**config.mk**
```make
export PLATFORM = asap7
export DESIGN_NAME = exe_wb_skid_stage
export DESIGN_NICKNAME = d
export VERILOG_FILES = /design/src/rtl/exe_wb_skid_stage_pkg.sv /design/src/rtl/exe_wb_skid_stage_pipe_slot.sv /design/src/rtl/exe_wb_skid_stage.sv
export SDC_FILE = /design/constraint.sdc
export NUM_CORES = 1
export LEC_CHECK = 0
export ABC_AREA = 1
export BUFFER_PORTS_ARGS = -buffer_cell BUFx4_ASAP7_75t_R
export CORE_UTILIZATION = 61
export CORNER = BC
export DETAILED_ROUTE_END_ITERATION = 6
export PLACE_DENSITY = 0.85
export SLEW_MARGIN = 25
export SYNTH_ARGS = -nofsm -noshare
export SYNTH_HDL_FRONTEND = slang
export SYNTH_SLANG_ARGS = --single-unit
```
**constraint.sdc**
```tcl
# times in ps, capacitances in fF
create_clock -name clk -period 490 [get_ports clk]
set_clock_uncertainty 10 [all_clocks]
set_input_delay 98 -clock clk [delete_from_list [all_inputs] [get_ports clk]]
set_output_delay 98 -clock clk [all_outputs]
set_load 1 [all_outputs]
```
**src/rtl/exe_wb_skid_stage_pkg.sv**
```systemverilog
// ============================================================================
// Module      : exe_wb_skid_stage_pkg
// Description : Shared pipeline widths used by every stage of the core.
// Revision    : 1.0 - initial release
// ============================================================================
`default_nettype none

package exe_wb_skid_stage_pkg;

    localparam int c_DSIZE_DEF = 32;
    localparam int c_ASIZE_DEF = 5;

endpackage : exe_wb_skid_stage_pkg

`default_nettype wire

```
**src/rtl/exe_wb_skid_stage_pipe_slot.sv**
```systemverilog
// ============================================================================
// Module      : pipe_slot
// Description : One pipeline holding slot: valid bit plus {alu, addr, wen}.
// Revision    : 1.0 - initial release
// ============================================================================
`default_nettype none

module pipe_slot
    import exe_wb_skid_stage_pkg::*;
#(
    parameter int DSIZE = c_DSIZE_DEF,
    parameter int ASIZE = c_ASIZE_DEF
) (
    input  logic             clk,
    input  logic             rst,
    input  logic             i_valid,
    input  logic             i_load,
    input  logic [DSIZE-1:0] i_alu,
    input  logic [ASIZE-1:0] i_addr,
    input  logic             i_wen,
    output logic             o_valid,
    output logic [DSIZE-1:0] o_alu,
    output logic [ASIZE-1:0] o_addr,
    output logic             o_wen
);

    logic             r_valid;
    logic [DSIZE-1:0] r_alu;
    logic [ASIZE-1:0] r_addr;
    logic             r_wen;

    // Valid follows its next-state every cycle; payload only moves on a load.
    always_ff @(posedge clk or posedge rst) begin
        if (rst) begin
            r_valid <= 1'b0;
            r_alu   <= '0;
            r_addr  <= '0;
            r_wen   <= 1'b0;
        end else begin
            r_valid <= i_valid;
            if (i_load) begin
                r_alu  <= i_alu;
                r_addr <= i_addr;
                r_wen  <= i_wen;
            end
        end
    end

    assign o_valid = r_valid;
    assign o_alu   = r_alu;
    assign o_addr  = r_addr;
    assign o_wen   = r_wen;

endmodule : pipe_slot

`default_nettype wire

```
**src/rtl/exe_wb_skid_stage.sv**
```systemverilog
// ============================================================================
// Module      : exe_wb_skid_stage
// Description : EXE->WB two-entry skid buffer with registered ready and
//               saturating back-pressure counter.
// Revision    : 1.0 - initial release
// ============================================================================
`default_nettype none

module exe_wb_skid_stage
    import exe_wb_skid_stage_pkg::*;
#(
    parameter int DSIZE = c_DSIZE_DEF,
    parameter int ASIZE = c_ASIZE_DEF,
    parameter int CNTW  = 16
) (
    input  logic             clk,
    input  logic             rst,
    input  logic             flush,
    input  logic             in_valid,
    output logic             in_ready,
    input  logic [DSIZE-1:0] aluin,
    input  logic [ASIZE-1:0] muxin,
    input  logic             wenin,
    output logic             out_valid,
    input  logic             out_ready,
    output logic [DSIZE-1:0] aluout,
    output logic [ASIZE-1:0] muxout,
    output logic             wenout,
    output logic [CNTW-1:0]  stall_cnt
);

    localparam logic [CNTW-1:0] c_CNT_ONE = {{(CNTW-1){1'b0}}, 1'b1};

    logic             r_in_ready;
    logic [CNTW-1:0]  r_stall_cnt;

    logic             w_main_valid, w_main_wen;
    logic             w_skid_valid, w_skid_wen;
    logic [DSIZE-1:0] w_skid_alu;
    logic [ASIZE-1:0] w_skid_addr;

    logic             w_accept, w_drain, w_main_free;
    logic             w_main_vnext, w_main_load, w_main_from_skid;
    logic             w_skid_vnext, w_skid_load;
    logic [DSIZE-1:0] w_main_alu_d;
    logic [ASIZE-1:0] w_main_addr_d;
    logic             w_main_wen_d;

    assign w_accept    = in_valid & r_in_ready;
    assign w_drain     = w_main_valid & out_ready;
    assign w_main_free = ~w_main_valid | w_drain;

    // Flush only kills valid bits; payload loads are suppressed with it.
    always_comb begin
        w_main_vnext     = w_main_valid;
        w_main_load      = 1'b0;
        w_main_from_skid = 1'b0;
        w_skid_vnext     = w_skid_valid;
        w_skid_load      = 1'b0;
        if (flush) begin
            w_main_vnext = 1'b0;
            w_skid_vnext = 1'b0;
        end else if (w_main_free) begin
            if (w_skid_valid) begin
                w_main_vnext     = 1'b1;
                w_main_load      = 1'b1;
                w_main_from_skid = 1'b1;
                w_skid_vnext     = 1'b0;
            end else begin
                w_main_vnext = w_accept;
                w_main_load  = w_accept;
            end
        end else if (w_accept) begin
            w_skid_vnext = 1'b1;
            w_skid_load  = 1'b1;
        end
    end

    assign w_main_alu_d  = w_main_from_skid ? w_skid_alu  : aluin;
    assign w_main_addr_d = w_main_from_skid ? w_skid_addr : muxin;
    assign w_main_wen_d  = w_main_from_skid ? w_skid_wen  : wenin;

    pipe_slot #(
        .DSIZE (DSIZE),
        .ASIZE (ASIZE)
    ) u_main (
        .clk     (clk),
        .rst     (rst),
        .i_valid (w_main_vnext),
        .i_load  (w_main_load),
        .i_alu   (w_main_alu_d),
        .i_addr  (w_main_addr_d),
        .i_wen   (w_main_wen_d),
        .o_valid (w_main_valid),
        .o_alu   (aluout),
        .o_addr  (muxout),
        .o_wen   (w_main_wen)
    );

    pipe_slot #(
        .DSIZE (DSIZE),
        .ASIZE (ASIZE)
    ) u_skid (
        .clk     (clk),
        .rst     (rst),
        .i_valid (w_skid_vnext),
        .i_load  (w_skid_load),
        .i_alu   (aluin),
        .i_addr  (muxin),
        .i_wen   (wenin),
        .o_valid (w_skid_valid),
        .o_alu   (w_skid_alu),
        .o_addr  (w_skid_addr),
        .o_wen   (w_skid_wen)
    );

    // Ready is the registered complement of the next skid state, so it never
    // depends combinationally on out_ready.
    always_ff @(posedge clk or posedge rst) begin
        if (rst) begin
            r_in_ready  <= 1'b1;
            r_stall_cnt <= '0;
        end else begin
            r_in_ready <= ~w_skid_vnext;
            if (w_main_valid && !out_ready && !(&r_stall_cnt)) begin
                r_stall_cnt <= r_stall_cnt + c_CNT_ONE;
            end
        end
    end

    assign in_ready  = r_in_ready;
    assign out_valid = w_main_valid;
    assign wenout    = w_main_wen & w_main_valid;
    assign stall_cnt = r_stall_cnt;

endmodule : exe_wb_skid_stage

`default_nettype wire

```
**Yosys cells after proc, flatten, opt, wreduce, memory -nomap -nowiden**

Cells that the tools add are included.

- Register bits after elaboration: 95
- Latch bits: 0
- RAM bits: 0
- Memory bits (read-only): 0
- Bits of input ports: 43
- Output and inout bits: 56
- Word-level logic and storage cells: 40
- Memories: 0

- $add $sub $neg: 1
- Multiply operators: 0
- Divide/modulo/power cells: 0
- Order comparisons: 0
- Eq/ne operators: 0
- Shift operators: 0
- Muxes and demuxes: 17
- Bitwise gates (word level): 6
- Reductions and logical operators: 6

Operators with widths:

| cell | number |
|---|---|
| $mux W32 | 1 |
| $add A16 B1 Y16 const B | 1 |
| $reduce_and A16 Y1 | 1 |
| $mux W1 | 15 |
| $mux W5 | 1 |
| $and A1 B1 Y1 | 3 |
| $logic_and A1 B1 Y1 | 2 |
| $logic_not A1 Y1 | 2 |
| $not A1 Y1 | 2 |
| $reduce_bool A2 Y1 | 1 |
| $or A1 B1 Y1 | 1 |

**Longest topological paths before layout**

Gate-level depths: netlist (run 1).

- Word-level depth: 5
- Gate-level depth with buffers: 8

**Hierarchy**

A second synthesis (run 1) with hierarchy kept.

- Cells, all modules: 569
- Area, all modules: 78.382 um2

By module, submodules not included:

| module | instances | cells an instance | area each (um2) |
|---|---|---|---|
| pipe_slot | 2 | 165 | 25.646 |
| exe_wb_skid_stage | 1 | 239 | 27.090 |

**Worst setup path after synthesis (run 1)**

No wires, ideal clock.

- Path type: input-to-reg
- From: input out_ready
- To: register u_skid.r_addr[0], in the netlist u_skid.o_addr[0]
- Data arrival time: 227.0 ps
- Slack: 238.4 ps
- Cell stages on the path: 8
- Cell sequence: NOR2x1 AND2x2 INVx1 OR2x2 BUFx3 BUFx3 NAND2x1 OA21x2

- Cells in the longest elaborated chain, start to end: 4

RTL lines:

| element | line | RTL |
|---|---|---|
| start, declared | exe_wb_skid_stage.sv:25 | `input logic out_ready,` |
| $and A1 B1 Y1 | exe_wb_skid_stage.sv:50 | `assign w_drain = w_main_valid & out_ready;` |
| $or A1 B1 Y1 | exe_wb_skid_stage.sv:51 | `assign w_main_free = ~w_main_valid \| w_drain;` |
| $mux W1 | exe_wb_skid_stage.sv:63 | `end else if (w_main_free) begin` |
| $mux W1 | exe_wb_skid_stage.sv:60 | `if (flush) begin` |
| end signal, assigned | exe_wb_skid_stage_pipe_slot.sv:43 | `r_addr <= i_addr;` |
| end, declared | exe_wb_skid_stage_pipe_slot.sv:29 | `logic [ASIZE-1:0] r_addr;` |

Every way passes these cells.
A chain may end at the register's enable or synchronous reset.

**Worst setup path after layout (run 1)**

- From: input out_ready
- To: register u_skid.r_alu[24], in the netlist u_skid.o_alu[24]

- Cells in the longest elaborated chain, start to end: 4

RTL lines:

| element | line | RTL |
|---|---|---|
| $and A1 B1 Y1 | exe_wb_skid_stage.sv:50 |  |
| $or A1 B1 Y1 | exe_wb_skid_stage.sv:51 |  |
| $mux W1 | exe_wb_skid_stage.sv:63 |  |
| $mux W1 | exe_wb_skid_stage.sv:60 |  |
| end signal, assigned | exe_wb_skid_stage_pipe_slot.sv:42 | `r_alu <= i_alu;` |
| end, declared | exe_wb_skid_stage_pipe_slot.sv:28 | `logic [DSIZE-1:0] r_alu;` |

Every way passes these cells.

==> results.py, run 1 <==
metrics = {
    "finish": {
        "layout-drive-gt1-share": 0.267,
        "synthToLayoutAreaGrowth_pct": 23.8,
        "n_antenna_cell": 0,
        "nFillCells": 601,
        "fin_nets": 735,
        "layout.cells.non_filler": 777,
    },
    "clock_network": {
        "clk_pin_slew_ps": 20,
        "postCtsSetupBuffers": 0,
        "tritoncts": "done",
        "cts_buffers": 9,
        "clockRootBuffer": "BUFx4",
        "cts.repair.resized": 0,
        "clock_sinks": 95,
        "htree_levels": 3,
        "postCtsHoldBufs": 0,
        "ctsLongestPathBuffers": 2,
        "clk_latency_ps": 48,
    },
    "setup_path": {
        "worstSetupEndpointType": "register",
        "arrival_ps": 317,
        "worstSetupPathType": "input pin to register",
        "cp_max_fo": 43,
        "r2r_cells": 6,
        "r2r-end": "u_main.o_alu[0]",
        "cp-start-kind": "input pin",
        "r2r-start": "u_main.o_valid",
        "critical_path_required_ps": 513,
        "worst-r2r-setup-slack_ps": 204,
    },
    "grt": {
        "grt_overflow_total": 0,
        "grtUsagem3": 0.185,
        "use_m4": 0.0280,
        "use_m2": 0.229,
        "grt_use_total": 0.0962,
        "grt_max_degree": 56,
        "busiest_layer": "M2",
        "grt_pass1_wl_mm": 2.12,
        "grt_pass1_vias": 4666,
    },
    "hold_path": {
        "hold_path_end": "stall_cnt[2]",
        "worstHoldStart": "stall_cnt[2]",
        "whs_path_depth": 1,
        "hold_path_class": "register to register",
    },
    "detailed_routing": {
        "wl_mm": 1.27,
        "drt_pass1_iterations": 3,
        "wl_per_cell_um": 1.63,
        "drt_iter0_markers": 165,
        "postRouteAntennaNets": 0,
        "viasPerCell": 6.16,
        "vias": 4789,
        "drc": 0,
    },
    "sta": {
        "final.min_clock_period_ps": 293,
        "maxSlewViolCount": 0,
        "finalSetupViolations": 0,
        "hold_viol": 0,
        "fmax_mhz": 3410,
        "tightest_slew_ps": 159,
        "grt_setup_unrepaired": "false",
        "setup_tns_ps": 0,
        "slew_headroom": 0.504,
        "post-route-period-util": 0.599,
    },
    "place": {
        "routabilityCongestion": 0.524,
        "post-dp-hpwl_um": 950,
        "dp_cells": 761,
        "port_buffers": 98,
    },
    "pwr": {
        "power_mw": 0.970,
        "seq_power_share": 0.444,
        "power.leakage_nw": 44.7,
        "p_sw_mw": 0.315,
        "power_frac_clock": 0.200,
        "internal_power_mw": 0.655,
        "power_frac_comb": 0.355,
        "vdd_drop_max_mv": 5.12,
        "powerDensity_mw_per_mm2": 10700,
        "switching_share": 0.325,
    },
    "floorplan": {
        "die_h_um": 13.0,
        "pin_count": 99,
        "core_area_um2": 118,
        "rows": 40,
        "dieArea_um2": 169,
        "die_w_um": 13.0,
        "floorplan.initialDensity": 0.624,
    },
    "yosys": {
        "synth_warnings": 1,
        "synth-adder-area-share": 0,
        "ys_seq_area_frac": 0.490,
        "synthFlopType": "DFFASRHQNx1",
        "synth_comb_area_leader": "simple AND/OR/NAND/NOR gates",
        "synth_largest_area_cell": "DFFASRHQNx1",
        "yosysUniqueCellTypes": 23,
        "yosys_register_bits": 95,
        "async_reset_ff_frac": 1.00,
        "synth_commonest_cells": "NOR2x1 (103), DFFASRHQNx1 (95), AOI21x1 (82)",
        "syn_area_per_cell_um2": 0.145,
        "postSynthCellCount": 507,
        "synth_top_area_share": 0.490,
        "synth_area_um2": 73.6,
        "synth_most_common_cell": "NOR2x1",
        "synth_compound_gate_area_share": 0.199,
        "synth_area_leaders": "DFFASRHQNx1 (49%), AOI21x1 (13%), NOR2x1 (12%)",
        "yosys.area_share.simple": 0.217,
        "synth-xor-area-share": 0.0283,
    },
    "outcome": {
        "status": "finished, final reports clean",
    },
    "run": {
        "cap_violations": 0,
    },
}
-- layout make-up --
class / instances / area (um^2) / share of cell area
Clock buffer: 15 / 1.94 / 0.0213
Clock inverter: 1 / 0.0729 / 0.000800
Inverter: 63 / 2.83 / 0.0311
Multi-Input combinational cell: 323 / 32.8 / 0.360
Sequential cell: 95 / 36.0 / 0.395
Tap cell: 80 / 2.33 / 0.0256
Tie cell: 95 / 4.16 / 0.0456
Timing Repair Buffer: 105 / 11.0 / 0.120
-- worst max-delay path, cell delays in order --
cell	delay [ps]
BUFx4	16
NOR2x1	18
AND2x2	20
INVx1	9
OR2x2	58
BUFx6f	45
NAND2x1	14
OA21x2	17
-- worst max-delay path by stage --
stage	startpoint	end	slack, ps	depth (start not counted)
2_1_floorplan	rst	in_ready	133	1
3_3_place_gp	out_ready	u_skid.o_alu[15]	162	8
3_5_place_dp	out_ready	u_skid.o_alu[19]	157	8
4_1_cts	out_ready	u_skid.o_alu[15]	207	8
5_1_grt	out_ready	u_main.o_addr[4]	192	7
6_report	out_ready	u_skid.o_alu[24]	197	8
-- through the flow --
stage | setup slack, ps | hold slack [ps] | instance area (um^2) | utilization
global placement | 162 | 33.5 | 88.9 | 0.754
floorplan | 133 | 32.0 | 77.7 | -
global route | 192 | 36.2 | 91.1 | 0.773
detailed placement | 157 | 34.1 | 89.1 | 0.756
CTS | 207 | 34.4 | 91.1 | 0.773
finish | 197 | 35.5 | 91.1 | 0.773
-- cell families (layout without fill, tap and decap cells) --
logic type | after synthesis | in the layout
and+or+nand+nor | 179 | 179
AOI/OAI and AO/OA | 131 | 131
DFF | 95 | 95
buffers and inverters | 88 | 184
xor gates and xnor gates | 13 | 13
other | 1 | 95
-- cell usage in the layout (no fill, tap or decap), drive strengths merged --
| master | instances |
|---|---|
| NAND3 | 1 |
| AND3 | 2 |
| OAI21 | 7 |
| TIEHI | 95 |
| AND2 | 3 |
| NOR2 | 105 |
| NAND2 | 65 |
| AOI21 | 82 |
| INV | 64 |
| BUF | 120 |
| OA21 | 40 |
| OR2 | 1 |
| DFFASRHQN | 95 |
| XOR2 | 13 |
| OR3 | 1 |
| NOR3 | 1 |
| AO21 | 2 |
-- power by group through the flow --
stage          Sequential, mW  Clock, mW  Combinational, mW
2_1_floorplan           0.433          0              0.240
3_3_place_gp            0.437          0              0.340
3_5_place_dp            0.439          0              0.346
4_1_cts                 0.431      0.196              0.347
5_1_grt                 0.436      0.205              0.362
6_report                0.431      0.194              0.345
-- registers in the layout (all words and copies together), names as in the netlist, 5 cells and up --
signal,count
u_skid.o_alu,32
u_main.o_addr,5
u_main.o_alu,32
u_skid.o_addr,5
stall_cnt,16
-- layer usage --
metal	routed length, um	share of wire	up-vias
M2	466	0.37	2611
M5	52	0.041	0
M3	619	0.49	273
M6	0	0	0
M4	126	0.10	59
M7	0	0	-
M1	-	-	1846
Note: power is estimated with default switching activity, not from simulation.
==> run 2, diff against run 1 <==
ABC_AREA = 0   (was 1)
CORE_UTILIZATION = 51   (was 61)
PLACE_DENSITY = 0.76   (was 0.85)
clock period = 250 ps   (was 490 ps; I/O delays follow)
==> run 2 against run 1 <==
Effect of this change:
- setup slack worse by 160 ps
- core utilization is 13 points lower
- sequential share of layout area is 1.2 points higher
- register-to-register slack worse by 170 ps
- critical path type is now register to register
==> results.py, run 2 <==
metrics = {
    "clock_network": {
        "postCtsHoldBufs": 0,
        "cts_buffers": 9,
        "tritoncts": "done",
        "clockRootBuffer": "BUFx4",
        "clk_pin_slew_ps": 20,
        "clock_sinks": 95,
        "ctsLongestPathBuffers": 2,
        "htree_levels": 3,
        "postCtsSetupBuffers": 0,
        "cts.repair.resized": 0,
        "clk_latency_ps": 49,
    },
    "finish": {
        "synthToLayoutAreaGrowth_pct": 23.2,
        "final_cell_area_um2": 88.5,
        "n_antenna_cell": 0,
        "fin_nets": 701,
        "final_util": 0.644,
        "layout-drive-gt1-share": 0.288,
        "layout_common_cells": "BUFx4 (107), DFFASRHQNx1 (95), TIEHIx1 (95)",
        "final_common_cell": "BUFx4",
    },
    "detailed_routing": {
        "postRouteAntennaNets": 0,
        "wl_per_cell_um": 1.93,
        "viasPerCell": 7.09,
        "drt_pass1_iterations": 4,
        "vias": 5288,
        "drc": 0,
        "wl_mm": 1.44,
        "drt_iter0_markers": 118,
    },
    "yosys": {
        "synth_warnings": 1,
        "yosysUniqueCellTypes": 22,
        "ys_seq_area_frac": 0.502,
        "synth_most_common_cell": "DFFASRHQNx1",
        "synth_commonest_cells": "DFFASRHQNx1 (95), INVx1 (59), OA21x2 (41)",
        "postSynthCellCount": 477,
        "yosys_register_bits": 95,
        "synth_top_area_share": 0.502,
        "synthFlopType": "DFFASRHQNx1",
        "synth_area_um2": 71.8,
        "syn_area_per_cell_um2": 0.150,
        "async_reset_ff_frac": 1.00,
        "synth_largest_area_cell": "DFFASRHQNx1",
        "synth_area_leaders": "DFFASRHQNx1 (50%), AOI21x1 (6.5%), OAI21x1 (6.5%)",
    },
    "place": {
        "routabilityCongestion": 0.540,
        "port_buffers": 98,
        "post-dp-hpwl_mm": 1.02,
        "placed_cell_area_um2": 87.1,
    },
    "setup_path": {
        "cp-start-kind": "register",
        "worstSetupPathType": "register to register",
        "arrival_ps": 241,
        "worstSetupEndpointType": "register",
        "worst-r2r-setup-slack_ps": 34,
        "cp_max_fo": 44,
        "critical_path_required_ps": 275,
    },
    "floorplan": {
        "pin_count": 99,
        "die_w_um": 13.9,
        "die_h_um": 13.9,
        "dieArea_um2": 192,
        "rows": 43,
        "floorplan.initialDensity": 0.523,
        "core_area_um2": 137,
    },
    "sta": {
        "setup_tns_ps": 0,
        "whs_ps": 9.25,
        "grt_setup_unrepaired": "false",
        "tightest_slew_ps": 101,
        "finalSetupViolations": 0,
        "slew_headroom": 0.684,
        "post-route-period-util": 0.863,
        "maxSlewViolCount": 0,
        "hold_viol": 0,
        "fmax_mhz": 4630,
        "final.min_clock_period_ps": 216,
    },
    "grt": {
        "grt_overflow_total": 0,
        "grt_pass1_wl_mm": 2.38,
        "grt_use_total": 0.0942,
        "grt_max_degree": 45,
        "grt_pass1_vias": 4911,
    },
    "pwr": {
        "power.leakage_nw": 41.4,
        "vdd_drop_max_mv": 5.70,
        "powerDensity_mw_per_mm2": 17700,
    },
    "hold_path": {
        "hold_path_class": "input pin to register",
    },
    "run": {
        "cap_violations": 0,
    },
    "outcome": {
        "status": "finished, final reports clean",
    },
}
[run 2: path summary, 6_finish.rpt]
path                                     to  depth (start not counted)             start
min                        u_skid.o_addr[1]                          2          muxin[1]
max in group asynchronous     stall_cnt[12]                          3               rst
min reg2reg                u_main.o_alu[13]                          1  u_main.o_alu[13]
min in group asynchronous  u_skid.o_alu[31]                          2               rst
max                         u_skid.o_alu[2]                          5    u_main.o_valid
max reg2reg                 u_skid.o_alu[2]                          5    u_main.o_valid
[run 2: per-layer routing]
metal | global-route usage | part of all wire | wire (um)
M3 | 0.183 | 0.49 | 699
M6 | 0 | 0 | 0
M7 | 0 | 0 | 0
M5 | 0.0396 | 0.049 | 70
M2 | 0.212 | 0.35 | 499
M4 | 0.0318 | 0.12 | 169
[run 2: critical path, stage by stage, from the launching register on]
cell and delay [ps]:
DFFASRHQNx1 60, OR2x2 27, OR4x2 36, BUFx6f 29
NAND2x1 15, OA21x2 17
[run 2: power breakdown]
| group | switching, mW | internal (mW) |
|---|---|---|
| Combinational | 0.199 | 0.288 |
| Sequential | 0.110 | 0.674 |
| Clock | 0.181 | 0.117 |
| Total | 0.490 | 1.08 |
[run 2: kinds of logic (layout without fill, tap and decap cells)]
kind of cell | after synthesis | count (layout) | share of synthesized area
compound gates | 123 | 123 | 0.192
xor+xnor | 11 | 11 | 0.0246
buf+inv | 101 | 190 | 0.0833
flops | 95 | 95 | 0.502
other cells | 1 | 95 | 0.000609
simple gates | 146 | 146 | 0.198
[run 2: per-stage QoR]
step / power [mW] / instances / setup slack [ps]
after floorplan: 1.10 / 571 / 40.1
after global placement: 1.28 / 733 / 33.2
after detailed placement: 1.29 / 733 / 31.8
after CTS: 1.57 / 746 / 38.0
after global routing: 1.62 / 746 / 31.6
final: 1.57 / 746 / 34.2
[run 2: layout make-up]
type | instances | area, um^2
Fill cell | 710 | 48.8
Sequential cell | 95 | 36.0
Inverter | 59 | 2.60
Clock buffer | 12 | 1.24
Tie cell | 95 | 4.16
Clock inverter | 1 | 0.0875
Timing Repair Buffer | 118 | 12.0
Tap cell | 86 | 2.51
Multi-Input combinational cell | 280 | 29.8
